<file path="src/rtl/mem_access_unit.sv">
// Load/store unit between the CPU pipeline and the word-addressed data memory.
// Checks alignment and range, does read-modify-write for sub-word stores, and extends loads.
module mem_access_unit #(
  parameter int          ADDR_WIDTH = 11,
  parameter logic [31:0] BASE_ADDR  = 32'h10010000
) (
  input  logic                  clk,
  input  logic                  rst,
  input  logic [31:0]           cpuAddr,
  input  logic [31:0]           cpuWriteData,
  input  logic                  cpuMemRead,
  input  logic                  cpuMemWrite,
  input  logic [1:0]            cpuSize,
  input  logic                  cpuSignExt,
  output logic [31:0]           cpuReadData,
  output logic                  busy,
  output logic                  done,
  output logic                  addrError,
  output logic [ADDR_WIDTH-1:0] memAddr,
  output logic [31:0]           memWriteData,
  output logic                  memRead,
  output logic                  memWrite,
  input  logic [31:0]           memReadData
);

  localparam logic [1:0] SIZE_WORD = 2'b00;
  localparam logic [1:0] SIZE_HALF = 2'b01;
  localparam logic [1:0] SIZE_BYTE = 2'b10;

  typedef enum logic [2:0] {IDLE, LOAD, STORE, RMW_RD, RMW_WR, DONE} state_t;

  state_t                state_q, state_d;
  logic [ADDR_WIDTH-1:0] index_q, index_d;
  logic [1:0]            lane_q, lane_d;
  logic [1:0]            size_q, size_d;
  logic                  sext_q, sext_d;
  logic [31:0]           wdata_q, wdata_d;
  logic [31:0]           word_q, word_d;
  logic [31:0]           rdata_q, rdata_d;
  logic                  err_q, err_d;

  logic [31:0] offset;
  logic [1:0]  req_lane;
  logic        req_err;

  function automatic logic [31:0] extend_load(input logic [31:0] w, input logic [1:0] lane,
                                              input logic [1:0] size, input logic sext);
    logic [7:0]  b;
    logic [15:0] h;
    b = w[{lane, 3'b000} +: 8];
    h = w[{lane[1], 4'b0000} +: 16];
    case (size)
      SIZE_BYTE: return {{24{sext & b[7]}}, b};
      SIZE_HALF: return {{16{sext & h[15]}}, h};
      default:   return w;
    endcase
  endfunction

  function automatic logic [31:0] merge_store(input logic [31:0] w, input logic [1:0] lane,
                                              input logic [1:0] size, input logic [31:0] d);
    logic [31:0] m;
    m = w;
    if (size == SIZE_BYTE) m[{lane, 3'b000} +: 8] = d[7:0];
    else                   m[{lane[1], 4'b0000} +: 16] = d[15:0];
    return m;
  endfunction

  // Addresses below BASE_ADDR wrap to huge offsets and fall out of range.
  assign offset   = cpuAddr - BASE_ADDR;
  assign req_lane = offset[1:0];
  assign req_err  = (cpuMemRead && cpuMemWrite)
                 || (cpuSize == 2'b11)
                 || (cpuSize == SIZE_HALF && req_lane[0])
                 || (cpuSize == SIZE_WORD && req_lane != 2'b00)
                 || (|offset[31:ADDR_WIDTH+2]);

  always_comb begin
    // NOTE: every signal written here gets a default first so no path leaves it unassigned and infers a latch.
    state_d      = state_q;
    index_d      = index_q;
    lane_d       = lane_q;
    size_d       = size_q;
    sext_d       = sext_q;
    wdata_d      = wdata_q;
    word_d       = word_q;
    rdata_d      = rdata_q;
    err_d        = err_q;
    memRead      = 1'b0;
    memWrite     = 1'b0;
    memWriteData = 32'h0;
    done         = 1'b0;
    addrError    = 1'b0;

    case (state_q)
      IDLE: begin
        if (cpuMemRead || cpuMemWrite) begin
          index_d = offset[ADDR_WIDTH+1:2];
          lane_d  = req_lane;
          size_d  = cpuSize;
          sext_d  = cpuSignExt;
          wdata_d = cpuWriteData;
          err_d   = req_err;
          if (req_err)                   state_d = DONE;
          else if (cpuMemRead)           state_d = LOAD;
          else if (cpuSize == SIZE_WORD) state_d = STORE;
          else                           state_d = RMW_RD;
        end
      end
      LOAD: begin
        memRead = 1'b1;
        rdata_d = extend_load(memReadData, lane_q, size_q, sext_q);
        state_d = DONE;
      end
      STORE: begin
        memWrite     = 1'b1;
        memWriteData = wdata_q;
        state_d      = DONE;
      end
      RMW_RD: begin
        memRead = 1'b1;
        word_d  = memReadData;
        state_d = RMW_WR;
      end
      RMW_WR: begin
        memWrite     = 1'b1;
        memWriteData = merge_store(word_q, lane_q, size_q, wdata_q);
        state_d      = DONE;
      end
      DONE: begin
        done      = 1'b1;
        addrError = err_q;
        state_d   = IDLE;
      end
      default: state_d = IDLE;
    endcase
  end

  always_ff @(posedge clk) begin
    // NOTE: sequential state uses non-blocking assignments so every flop samples pre-edge values.
    if (!rst) begin
      state_q <= IDLE;
      index_q <= '0;
      lane_q  <= 2'b00;
      size_q  <= 2'b00;
      sext_q  <= 1'b0;
      wdata_q <= 32'h0;
      word_q  <= 32'h0;
      rdata_q <= 32'h0;
      err_q   <= 1'b0;
    end else begin
      state_q <= state_d;
      index_q <= index_d;
      lane_q  <= lane_d;
      size_q  <= size_d;
      sext_q  <= sext_d;
      wdata_q <= wdata_d;
      word_q  <= word_d;
      rdata_q <= rdata_d;
      err_q   <= err_d;
    end
  end

  assign busy        = (state_q != IDLE);
  assign memAddr     = index_q;
  assign cpuReadData = rdata_q;

endmodule
</file>
<file path="config.mk">
export PLATFORM = asap7
export DESIGN_NAME = mem_access_unit
export DESIGN_NICKNAME = d
export VERILOG_FILES = /design/src/rtl/mem_access_unit.sv
export SDC_FILE = /design/constraint.sdc
export NUM_CORES = 1
export LEC_CHECK = 0
export BUFFER_PORTS_ARGS = -buffer_cell BUFx2_ASAP7_75t_R
export CAP_MARGIN = 0
export CELL_PAD_IN_SITES_DETAIL_PLACEMENT = 0
export CELL_PAD_IN_SITES_GLOBAL_PLACEMENT = 1
export CORE_ASPECT_RATIO = 0.9
export CORE_MARGIN = 3
export CORE_UTILIZATION = 35
export CORNER = WC
export DETAILED_ROUTE_END_ITERATION = 7
export PLACE_DENSITY = 0.75
export SYNTH_ARGS = -nofsm -noshare
export SYNTH_HDL_FRONTEND = slang
export SYNTH_SLANG_ARGS = --single-unit
</file>
<file path="constraint.sdc">
# times in ps, capacitances in fF
create_clock -name clk -period 654 [get_ports clk]
set_clock_uncertainty 10 [all_clocks]
set_input_delay 130.8 -clock clk [delete_from_list [all_inputs] [get_ports clk]]
set_output_delay 130.8 -clock clk [all_outputs]
set_load 2 [all_outputs]
</file>
==> results of run 1 <==
-- Yosys cell counts --
cell type  number
INVx1          76
BUFx2         133
OA211x2        89
NOR2x1          6
BUFx3          12
AO21x1         49
NAND2x1       102
AND2x2         27
AND3x1          7
DFFHQNx1      116
AOI221x1       16
XNOR2x2         2
AO211x2         3
BUFx6f          3
AO221x1        13
OAI22x1        16
OA21x2         37
AOI21x1         8
AOI211x1        2
AND3x4          1
AO222x2         3
INVx2           2
AO32x1          9
OR4x1           8
OA22x2          8
OR3x1          10
OR2x2          27
OA31x2          2
AO22x1         10
OAI21x1        10
-- sequential cells by signal, summed over array words and instances, names as in the netlist --
name and count:
memAddr 11, wdata_q 32, state_q 3, err_q 1, size_q 2, sext_q 1, word_q 32, lane_q 2
cpuReadData 32
-- power breakdown --
part	internal, W	leakage (nW)	total, W	switching [W]
combinational	0.0000524	988	0.000113	0.0000599
clock	0.000153	136	0.000233	0.0000799
sequential	0.000184	313	0.000194	0.00000955
-- layout make-up --
type                            instances  area, sq um  share of cell area [%]
Multi-Input combinational cell        465         51.0                    45.1
Tap cell                              116         3.38                    2.99
Timing Repair Buffer                  200         14.8                    13.1
Sequential cell                       116         33.8                    29.9
Inverter                               78         3.48                    3.08
Clock buffer                           24         5.73                    5.07
Clock inverter                          8        0.802                   0.710
-- per-layer routing --
metal,vias to the layer above,part of all wire [%],track usage [%]
M5,0,7.2,2.93
M1,2872,-,-
M3,484,42,12.1
M4,144,14,4.62
M7,-,0,0
M6,0,0,0
M2,4159,36,14.0
-- worst paths after layout --
path | from | to
max | lane_q[1]$_SDFFE_PN0P_ | memWriteData[25]
min | cpuMemRead | state_q[1]$_SDFFE_PN0P_
max reg2reg | size_q[0]$_SDFFE_PN0P_ | cpuReadData[26]$_SDFFE_PN0P_
min reg2reg | cpuReadData[18]$_SDFFE_PN0P_ | cpuReadData[18]$_SDFFE_PN0P_
-- stage by stage --
stage	hold slack, ps	power [W]	util (%)
finish	43.7	0.000540	40.9
global route	36.9	0.000555	40.9
CTS	40.6	0.000542	40.8
detailed placement	78.4	0.000312	38.2
global placement	79.4	0.000312	38.2
floorplan	75.6	0.000289	-
-- worst max-delay path, cell delays in order (launching register included) --
cell,delay (ps)
DFFHQNx2,100
BUFx6f,59
AND2x2,48
AO21x1,35
AO21x1,32
AO21x1,42
OAI21x1,14
BUFx2,36
-- what timing repair did --
item / in CTS / in global routing
gates resized for setup: 10 / 5
gates cloned: 0 / 0
endpoints found under the setup margin: 32 / 16
setup buffers: 3 / 0
-- cells by family after synthesis --
family,share of synthesized area (%)
simple gates,16.8
buf+inv,14.8
flops,34.2
xor+xnor,0.324
compound gates,33.9
==> qor.csv, run 1 <==
stage;metric;value;unit
placement;place.gp.congestion;0.554;
finish;n_antenna_cell;0;
clock_network;clkSinkCount;116;
critical_path;crit_fanout;42;
clock_network;cts_max_level;4;
placement;dpl.cell_count;972;
critical_path;endpoint_kind;output pin;
drt;m2_length;1110;um
yosys;synth_top_cell_by_area;DFFHQNx1;
timing;rsz0062_at_grt;no;
clock_network;cts_root_buffer;BUFx4;
clock_network;clk_pin_slew_worst_paths;22;ps
power_and_ir_drop;peakVddDrop;1850;uV
power_and_ir_drop;leakage;1440;nW
yosys;synth_warnings;1;
placement;port_buffers;182;
placement;hpwl;2350;um
drt;drt-total-wl;3040;um
die;die_h;22.0;um
die;core;277;sq um
finish;syn_to_final_growth;14.1;%
global_routing;grt_pass1_wl;4300;um
finish;final_common_cell;BUFx2;
yosys;synthTopCellsByArea;DFFHQNx1 34%, OA211x2 10%, BUFx2 9.8%;
placement;place_area;106;sq um
timing;tightest_slew;208;ps
die;chipWidth;23.7;um
global_routing;grt_max_degree;77;
finish;fillers;1420;
drt;wl_m4;425;um
critical_path;crit_type;register to output pin;
yosys;syn_avg_cell_area;0.123;sq um
finish;final_cell_mix;193 x BUFx2, 115 x DFFHQNx1, 101 x NAND2x1;
drt;wl_per_cell;3.02;um
timing;drv_slew;0;
timing;slew_headroom;35.1;%
die;core.rowCount;58;
clock_network;clockBufferDepth;2;
timing;hold_violations;0;
global_routing;grt_pass1_vias;6801;
placement;place_ws;82.8;ps
die;boundaryPins;183;
drt;drc;0;
drt;routed_via_density;7.61;
timing;period_share;97.5;%
yosys;ys_seq_area_share;34.2;%
critical_path;reg2regPathDepth;6;
clock_network;cts_tree;done;
critical_path;r2r_slack;168;ps
critical_path;cp.arrival;497;ps
yosys;syn_nets;910;
global_routing;grt.total_usage;6.81;%
finish;finalNonFillerCells;1007;
die;initial_core_util;35.8;%
yosys;postSynthCellCount;807;
finish;final_area;113;sq um
die;die-area;521;sq um
clock_network;cts_buffers;17;
yosys;synth_area;99.0;sq um
clock_network;cts_hold_buf;0;
drt;detail-route-antenna-nets;0;
timing;fin_ws;16.3;ps
finish;drive_gt1_share;49.7;%
yosys;ys_ff_latch;116;
drt;detail_route.iter0.violations;170;
clock_network;clkLatencyLatePin;123;ps
outcome;outcome;complete, no violations;
global_routing;grt.overflow.total;0;
min_path;min_path_cells;3;
critical_path;required;513;ps
drt;vias;7659;
job;drv_cap;0;
yosys;synth.top_cell.area_share;34.2;%
timing;finalCriticalPeriod;638;ps
timing;finalSetupTns;0;ps
critical_path;cp-start-kind;register;
min_path;hold_class;input pin to register;
power_and_ir_drop;p_per_area;4780;nW/um^2
drt;dr_wl_m3;1290;um
drt;dr.pass1.iters;4;
timing;fmax;1.57;GHz
yosys;ys_types;30;
timing;finalSetupViolations;0;
finish;fin_nets;981;
Note: power is estimated with default switching activity, not from simulation.
==> run 2: changes to the inputs <==
Settings changed: CELL_PAD_IN_SITES_DETAIL_PLACEMENT 0 to 1, CELL_PAD_IN_SITES_GLOBAL_PLACEMENT 1 to 2, CORE_ASPECT_RATIO 0.9 to default, CORE_UTILIZATION 35 to 34, PLACE_DENSITY 0.75 to 0.86.
==> qor.csv, run 2 (synthesis results as in run 1) <==
stage;metric;value;unit;change
outcome;outcome;complete, no violations;;
global_routing;m4_usage;3.95;%;-0.67 points
timing;rsz0062_at_grt;no;;
clock_network;cts_max_level;4;;unchanged
finish;finalNonFillerCells;1017;;+0.99%
clock_network;cts_hold_buf;0;;unchanged
power_and_ir_drop;power;0.000551;W;+2.0%
power_and_ir_drop;p_int;0.000399;W;+2.5%
drt;wl_per_cell;3.11;um;+2.9%
drt;routed_via_density;7.52;;-1.1%
critical_path;crit_type;register to output pin;;
global_routing;grt.total_usage;6.96;%;+0.15 points
drt;vias;7652;;-0.091%
critical_path;crit_fanout;8;;-81%
clock_network;cts_root_buffer;BUFx4;;
timing;finalSetupViolations;0;;unchanged
global_routing;grt_pass1_wl;4500;um;+4.6%
clock_network;clk_pin_slew_worst_paths;23;ps;about the same
timing;hold_violations;0;;unchanged
die;die-area;532;sq um;+2.1%
die;boundaryPins;183;;unchanged
timing;finalCriticalPeriod;636;ps;-1.48 ps
global_routing;grt_max_degree;94;;+22%
global_routing;m3_usage;13.3;%;+1.3 points
clock_network;cts_buffers;17;;unchanged
finish;drive_gt1_share;49.8;%;+0.11 points
power_and_ir_drop;leakage;1450;nW;+0.86%
drt;detail_route.iter0.violations;174;;+2.4%
timing;period_share;97.3;%;-0.23 points
drt;drc;0;;unchanged
timing;fmax;1.57;GHz;+0.23%
power_and_ir_drop;p_sw_share;27.3;%;-0.33 points
finish;final_cell_mix;195 x BUFx2, 115 x DFFHQNx1, 100 x NAND2x1;;
critical_path;cp_slowest_stage_delay;109;ps;+9 ps
critical_path;cp-start-kind;register;;
power_and_ir_drop;p_per_area;4840;nW/um^2;+1.2%
placement;dpl.cell_count;979;;+0.72%
finish;syn_to_final_growth;15.0;%;
die;core.rowCount;62;;+6.9%
placement;hpwl;2440;um;+3.9%
drt;drt-total-wl;3160;um;+3.9%
clock_network;clkSinkCount;116;;unchanged
critical_path;cp.buffers_inverters;2;;unchanged
timing;tightest_slew;244;ps;+36.8 ps
die;chipWidth;23.1;um;-2.8%
timing;fin_ws;17.8;ps;+1.48 ps
finish;n_antenna_cell;0;;unchanged
timing;drv_slew;0;;unchanged
power_and_ir_drop;clkPwrFrac;43.9;%;+0.7 points
critical_path;worstPathCellList;INVx2 -> AND3x4 -> OA21x2 -> OAI22x1 -> BUFx2;;
power_and_ir_drop;peakVddDrop;1760;uV;-5.3%
clock_network;clockBufferDepth;2;;unchanged
die;core;285;sq um;+3.0%
timing;slew_headroom;23.6;%;-12 points
critical_path;required;513;ps;about the same
power_and_ir_drop;seqPwrFrac;35.3;%;-0.6 points
critical_path;slowest_stage;DFFHQNx1;;
drt;dr.pass1.iters;4;;unchanged
die;die_h;23.1;um;+5.1%
finish;final_common_cell;BUFx2;;
placement;port_buffers;182;;unchanged
global_routing;grt.overflow.total;0;;unchanged
job;drv_cap;0;;unchanged
critical_path;cp_top_family;flip-flops;;
critical_path;cp.arrival;495;ps;about the same
global_routing;grt_busiest_layer;M3;;
timing;finalSetupTns;0;ps;unchanged
global_routing;grt_pass1_vias;7216;;+6.1%
min_path;hold_class;input pin to register;;
die;initial_core_util;34.8;%;-1.0 points
clock_network;cts_tree;done;;
finish;fin_nets;983;;+0.20%
critical_path;endpoint_kind;output pin;;
placement;place.gp.congestion;0.555;;+0.34%
global_routing;m2_usage;13.3;%;-0.73 points
power_and_ir_drop;power.switching;0.000150;W;+0.78%
drt;detail-route-antenna-nets;0;;unchanged
placement;place_ws;73.4;ps;-9.37 ps
power_and_ir_drop;pwr-share-comb;20.9;%;about the same
clock_network;clkLatencyLatePin;123;ps;about the same
## run 2: cell types whose count changed in the layout (fill, tap and decap cells not counted), moves of 2 or more
cell    delta
INVx5      -3
BUFx4f     +2
BUFx2      +2
INVx6      +2
## run 2: layout make-up
class / instances / area [sq um]
clock buffers: 25 / 6.08
multi-input cells: 465 / 51.2
inverters: 78 / 3.47
well taps: 124 / 3.62
flip-flops and latches: 116 / 33.8
fillers: 1757 / 171
clock inverters: 7 / 0.729
repair buffers: 202 / 14.9
## run 2: worst paths after layout
| path | startpoint | end | slack [ps] | cells past startpoint |
|---|---|---|---|---|
| worst min-delay path | cpuMemRead | state_q[1]$_SDFFE_PN0P_ | 45 | 3 |
| worst max register to register | lane_q[1]$_SDFFE_PN0P_ | cpuReadData[27]$_SDFFE_PN0P_ | 136 | 7 |
| worst min register to register | cpuReadData[30]$_SDFFE_PN0P_ | cpuReadData[30]$_SDFFE_PN0P_ | 80 | 1 |
| worst max-delay path | size_q[1]$_SDFFE_PN0P_ | memWriteData[6] | 18 | 5 |
## run 2: metrics by stage
stage	util, %	cell area (sq um)	hold slack, ps
2_1_floorplan	-	99.0	75.6
3_3_place_gp	37.2	106	79.3
3_5_place_dp	37.2	106	78.2
4_1_cts	39.9	114	41.4
5_1_grt	40.0	114	38.0
6_report	40.0	114	44.6
## run 2: power by group through the flow
stage | clock, W | combinational [W] | sequential (W)
2_1_floorplan | 0 | 0.0000917 | 0.000197
6_report | 0.000242 | 0.000115 | 0.000194
5_1_grt | 0.000249 | 0.000121 | 0.000195
4_1_cts | 0.000243 | 0.000115 | 0.000194
3_3_place_gp | 0 | 0.000112 | 0.000200
3_5_place_dp | 0 | 0.000113 | 0.000199
## run 2: repair_timing
action                                  4_1_cts  5_1_grt
pin swaps                                     1        0
gates resized for setup                      11        5
endpoints found under the hold margin         0        0
setup buffers                                 4        2
endpoints found under the setup margin       32       26
## run 2: worst reg2reg max path: cells and delay by family (launching register included)
| family | cells | stage delay (ps) |
|---|---|---|
| buf+inv | 3 | 239 |
| compound gates | 4 | 138 |
| flops | 1 | 100 |
## run 2: metal layers
metal / wire, um / vias to the layer above
M1: - / 2876
M7: 0 / -
M2: 1090 / 4139
M4: 397 / 140
M6: 0 / 0
M3: 1420 / 495
M5: 246 / 2
==> run 3: changes to the inputs <==
Clock period 654 ps to 630 ps, I/O delays scaled along.
==> qor.csv, run 3 (synthesis results as in run 1) <==
stage;metric;value;unit;change
critical_path;crit_type;register to output pin;;
critical_path;cp_slowest_stage_delay;109;ps;about the same
min_path;hold_class;input pin to register;;
power_and_ir_drop;p_sw_share;27.4;%;+0.10 points
drt;drt-total-wl;3190;um;+0.98%
timing;fmax;1.63;GHz;
finish;fin_nets;994;;+1.1%
min_path;min_path_cells;3;;unchanged
placement;hpwl;2450;um;+0.55%
critical_path;endpoint_kind;output pin;;
critical_path;cp_num_cells;7;;+2
clock_network;clk_pin_slew_worst_paths;21;ps;-2 ps
critical_path;cp.buffers_inverters;2;;unchanged
timing;whs;39.2;ps;-5.39 ps
job;drv_cap;0;;unchanged
critical_path;r2r_slack;121;ps;-16 ps
drt;wl_per_cell;3.11;um;about the same
clock_network;cts_hold_buf;0;;unchanged
drt;detail-route-antenna-nets;0;;unchanged
placement;port_buffers;182;;unchanged
power_and_ir_drop;seqPwrFrac;37.2;%;+1.9 points
placement;place_ws;75.1;ps;+1.70 ps
global_routing;grt_pass1_vias;7090;;-1.7%
timing;fin_ws;14.9;ps;-2.86 ps
critical_path;critPathMostFrequentCell;AO21x1;;
finish;final_common_cell;BUFx2;;
clock_network;cts_tree;done;;
power_and_ir_drop;power.switching;0.000148;W;-1.3%
finish;drive_gt1_share;50.7;%;+0.89 points
timing;tightest_slew;204;ps;-40.5 ps
drt;dr.pass1.iters;5;;+1
drt;vias;7633;;-0.25%
finish;fillers;1783;;+1.5%
finish;syn_to_final_growth;15.3;%;
finish;fin_util;40.1;%;+0.10 points
critical_path;cp.arrival;479;ps;-16 ps
power_and_ir_drop;p_int;0.000392;W;-1.8%
timing;finalSetupTns;0;ps;unchanged
die;core;285;sq um;unchanged
finish;n_antenna_cell;0;;unchanged
critical_path;reg2reg_from;lane_q[1]$_SDFFE_PN0P_;;
global_routing;grt.overflow.total;0;;unchanged
die;chipWidth;23.1;um;unchanged
critical_path;crit_fanout;21;;+13
timing;drv_slew;0;;unchanged
clock_network;clkSinkCount;116;;unchanged
timing;rsz0062_at_grt;no;;
power_and_ir_drop;clkPwrFrac;40.2;%;-3.7 points
power_and_ir_drop;p_per_area;4740;nW/um^2;-1.9%
critical_path;r2r_end;cpuReadData[25]$_SDFFE_PN0P_;;
outcome;outcome;complete, no violations;;
drt;routed_via_density;7.43;;-1.2%
critical_path;cp_top_family;compound AO/OA/AOI/OAI gates;;
die;initial_core_util;34.8;%;unchanged
critical_path;worstPathCellList;BUFx16f -> AND2x2 -> AO21x1 -> AO21x1 -> AO21x1 -> OAI21x1 -> BUFx3;;
clock_network;cts_max_level;4;;unchanged
clock_network;cts_root_buffer;BUFx4;;
timing;slew_headroom;36.3;%;+13 points
critical_path;required;494;ps;-19 ps
finish;final_cell_mix;202 x BUFx2, 114 x DFFHQNx1, 100 x NAND2x1;;
drt;drc;0;;unchanged
global_routing;grt_max_degree;65;;-31%
die;boundaryPins;183;;unchanged
critical_path;slowest_stage;DFFHQNx2;;
critical_path;cp-start-kind;register;;
min_path;whs_endpoint;state_q[1]$_SDFFE_PN0P_;;
clock_network;cts_buffers;17;;unchanged
clock_network;clockBufferDepth;2;;unchanged
die;die-area;532;sq um;unchanged
timing;finalCriticalPeriod;615;ps;
die;core.rowCount;62;;unchanged
power_and_ir_drop;pwr-share-comb;22.6;%;+1.7 points
drt;detail_route.iter0.violations;195;;+12%
placement;place.gp.congestion;0.559;;+0.67%
clock_network;clkLatencyLatePin;123;ps;about the same
die;die_h;23.1;um;unchanged
critical_path;reg2regPathDepth;8;;+1
timing;hold_violations;0;;unchanged
timing;finalSetupViolations;0;;unchanged
power_and_ir_drop;leakage;1450;nW;+0.38%
timing;period_share;97.6;%;
power_and_ir_drop;peakVddDrop;1660;uV;-5.3%
global_routing;grt.total_usage;6.88;%;-0.080 points
global_routing;grt_pass1_wl;4450;um;-1.0%
min_path;min-delay-start;cpuMemRead;;
-- run 3: cell count changes in the layout (fill, tap and decap cells not counted), sizes merged --
cell and delta:
OR3 +1, INV -3, BUF +12
-- run 3: routing by layer --
metal	part of all wire, %	routed length, um	global-route usage (%)	up-vias
M1	-	-	-	2899
M2	36	1150	13.7	4167
M3	44	1400	12.6	424
M4	12	383	3.74	141
M5	8.4	267	3.87	2
M6	0	0	0	0
M7	0	0	0	-
-- run 3: power by group through the flow --
| stage | clock, W | combinational [W] | sequential (W) |
|---|---|---|---|
| after floorplan | 0 | 0.0000952 | 0.000205 |
| after global placement | 0 | 0.000117 | 0.000207 |
| after detailed placement | 0 | 0.000118 | 0.000206 |
| after CTS | 0.000219 | 0.000120 | 0.000201 |
| after global routing | 0.000226 | 0.000129 | 0.000202 |
| final | 0.000218 | 0.000122 | 0.000202 |
-- run 3: worst reg2reg max path: cells and delay by family (launching register included) --
kind / cells / stage delay (ps)
buffers and inverters: 3 / 176
and+or+nand+nor: 1 / 40
AOI/OAI and AO/OA: 4 / 159
DFF: 1 / 109
-- run 3: worst max-delay path by stage --
| stage | startpoint | end | slack [ps] |
|---|---|---|---|
| after floorplan | size_q[1]$_SDFFE_PN0P_ | memWriteData[16] | 105 |
| after global placement | lane_q[0]$_SDFFE_PN0P_ | memWriteData[16] | 84 |
| after detailed placement | lane_q[0]$_SDFFE_PN0P_ | memWriteData[16] | 75 |
| after CTS | size_q[0]$_SDFFE_PN0P_ | memWriteData[26] | 0.3 |
| after global routing | size_q[0]$_SDFFE_PN0P_ | memWriteData[17] | 0.6 |
| final | lane_q[1]$_SDFFE_PN0P_ | memWriteData[24] | 15 |
-- run 3: final cells by class --
class | count | area [sq um] | area share [%]
Clock inverter | 4 | 0.292 | 0.255
Multi-Input combinational cell | 466 | 51.3 | 44.9
Inverter | 78 | 3.53 | 3.09
Tap cell | 124 | 3.62 | 3.17
Clock buffer | 27 | 5.50 | 4.81
Sequential cell | 116 | 33.9 | 29.7
Timing Repair Buffer | 212 | 16.1 | 14.1
-- run 3: repair_timing --
action / CTS / global route
gates cloned: 0 / 2
pin swaps: 0 / 3
setup endpoints to repair: 32 / 32
setup buffers: 3 / 10
resized for setup: 15 / 13
-- run 3: through the flow --
step           std cells  total power [W]  area (sq um)
6_report            1027         0.000541           114
5_1_grt             1027         0.000557           114
4_1_cts             1015         0.000540           113
3_5_place_dp         981         0.000324           106
3_3_place_gp         981         0.000324           106
2_1_floorplan        807         0.000300          99.0
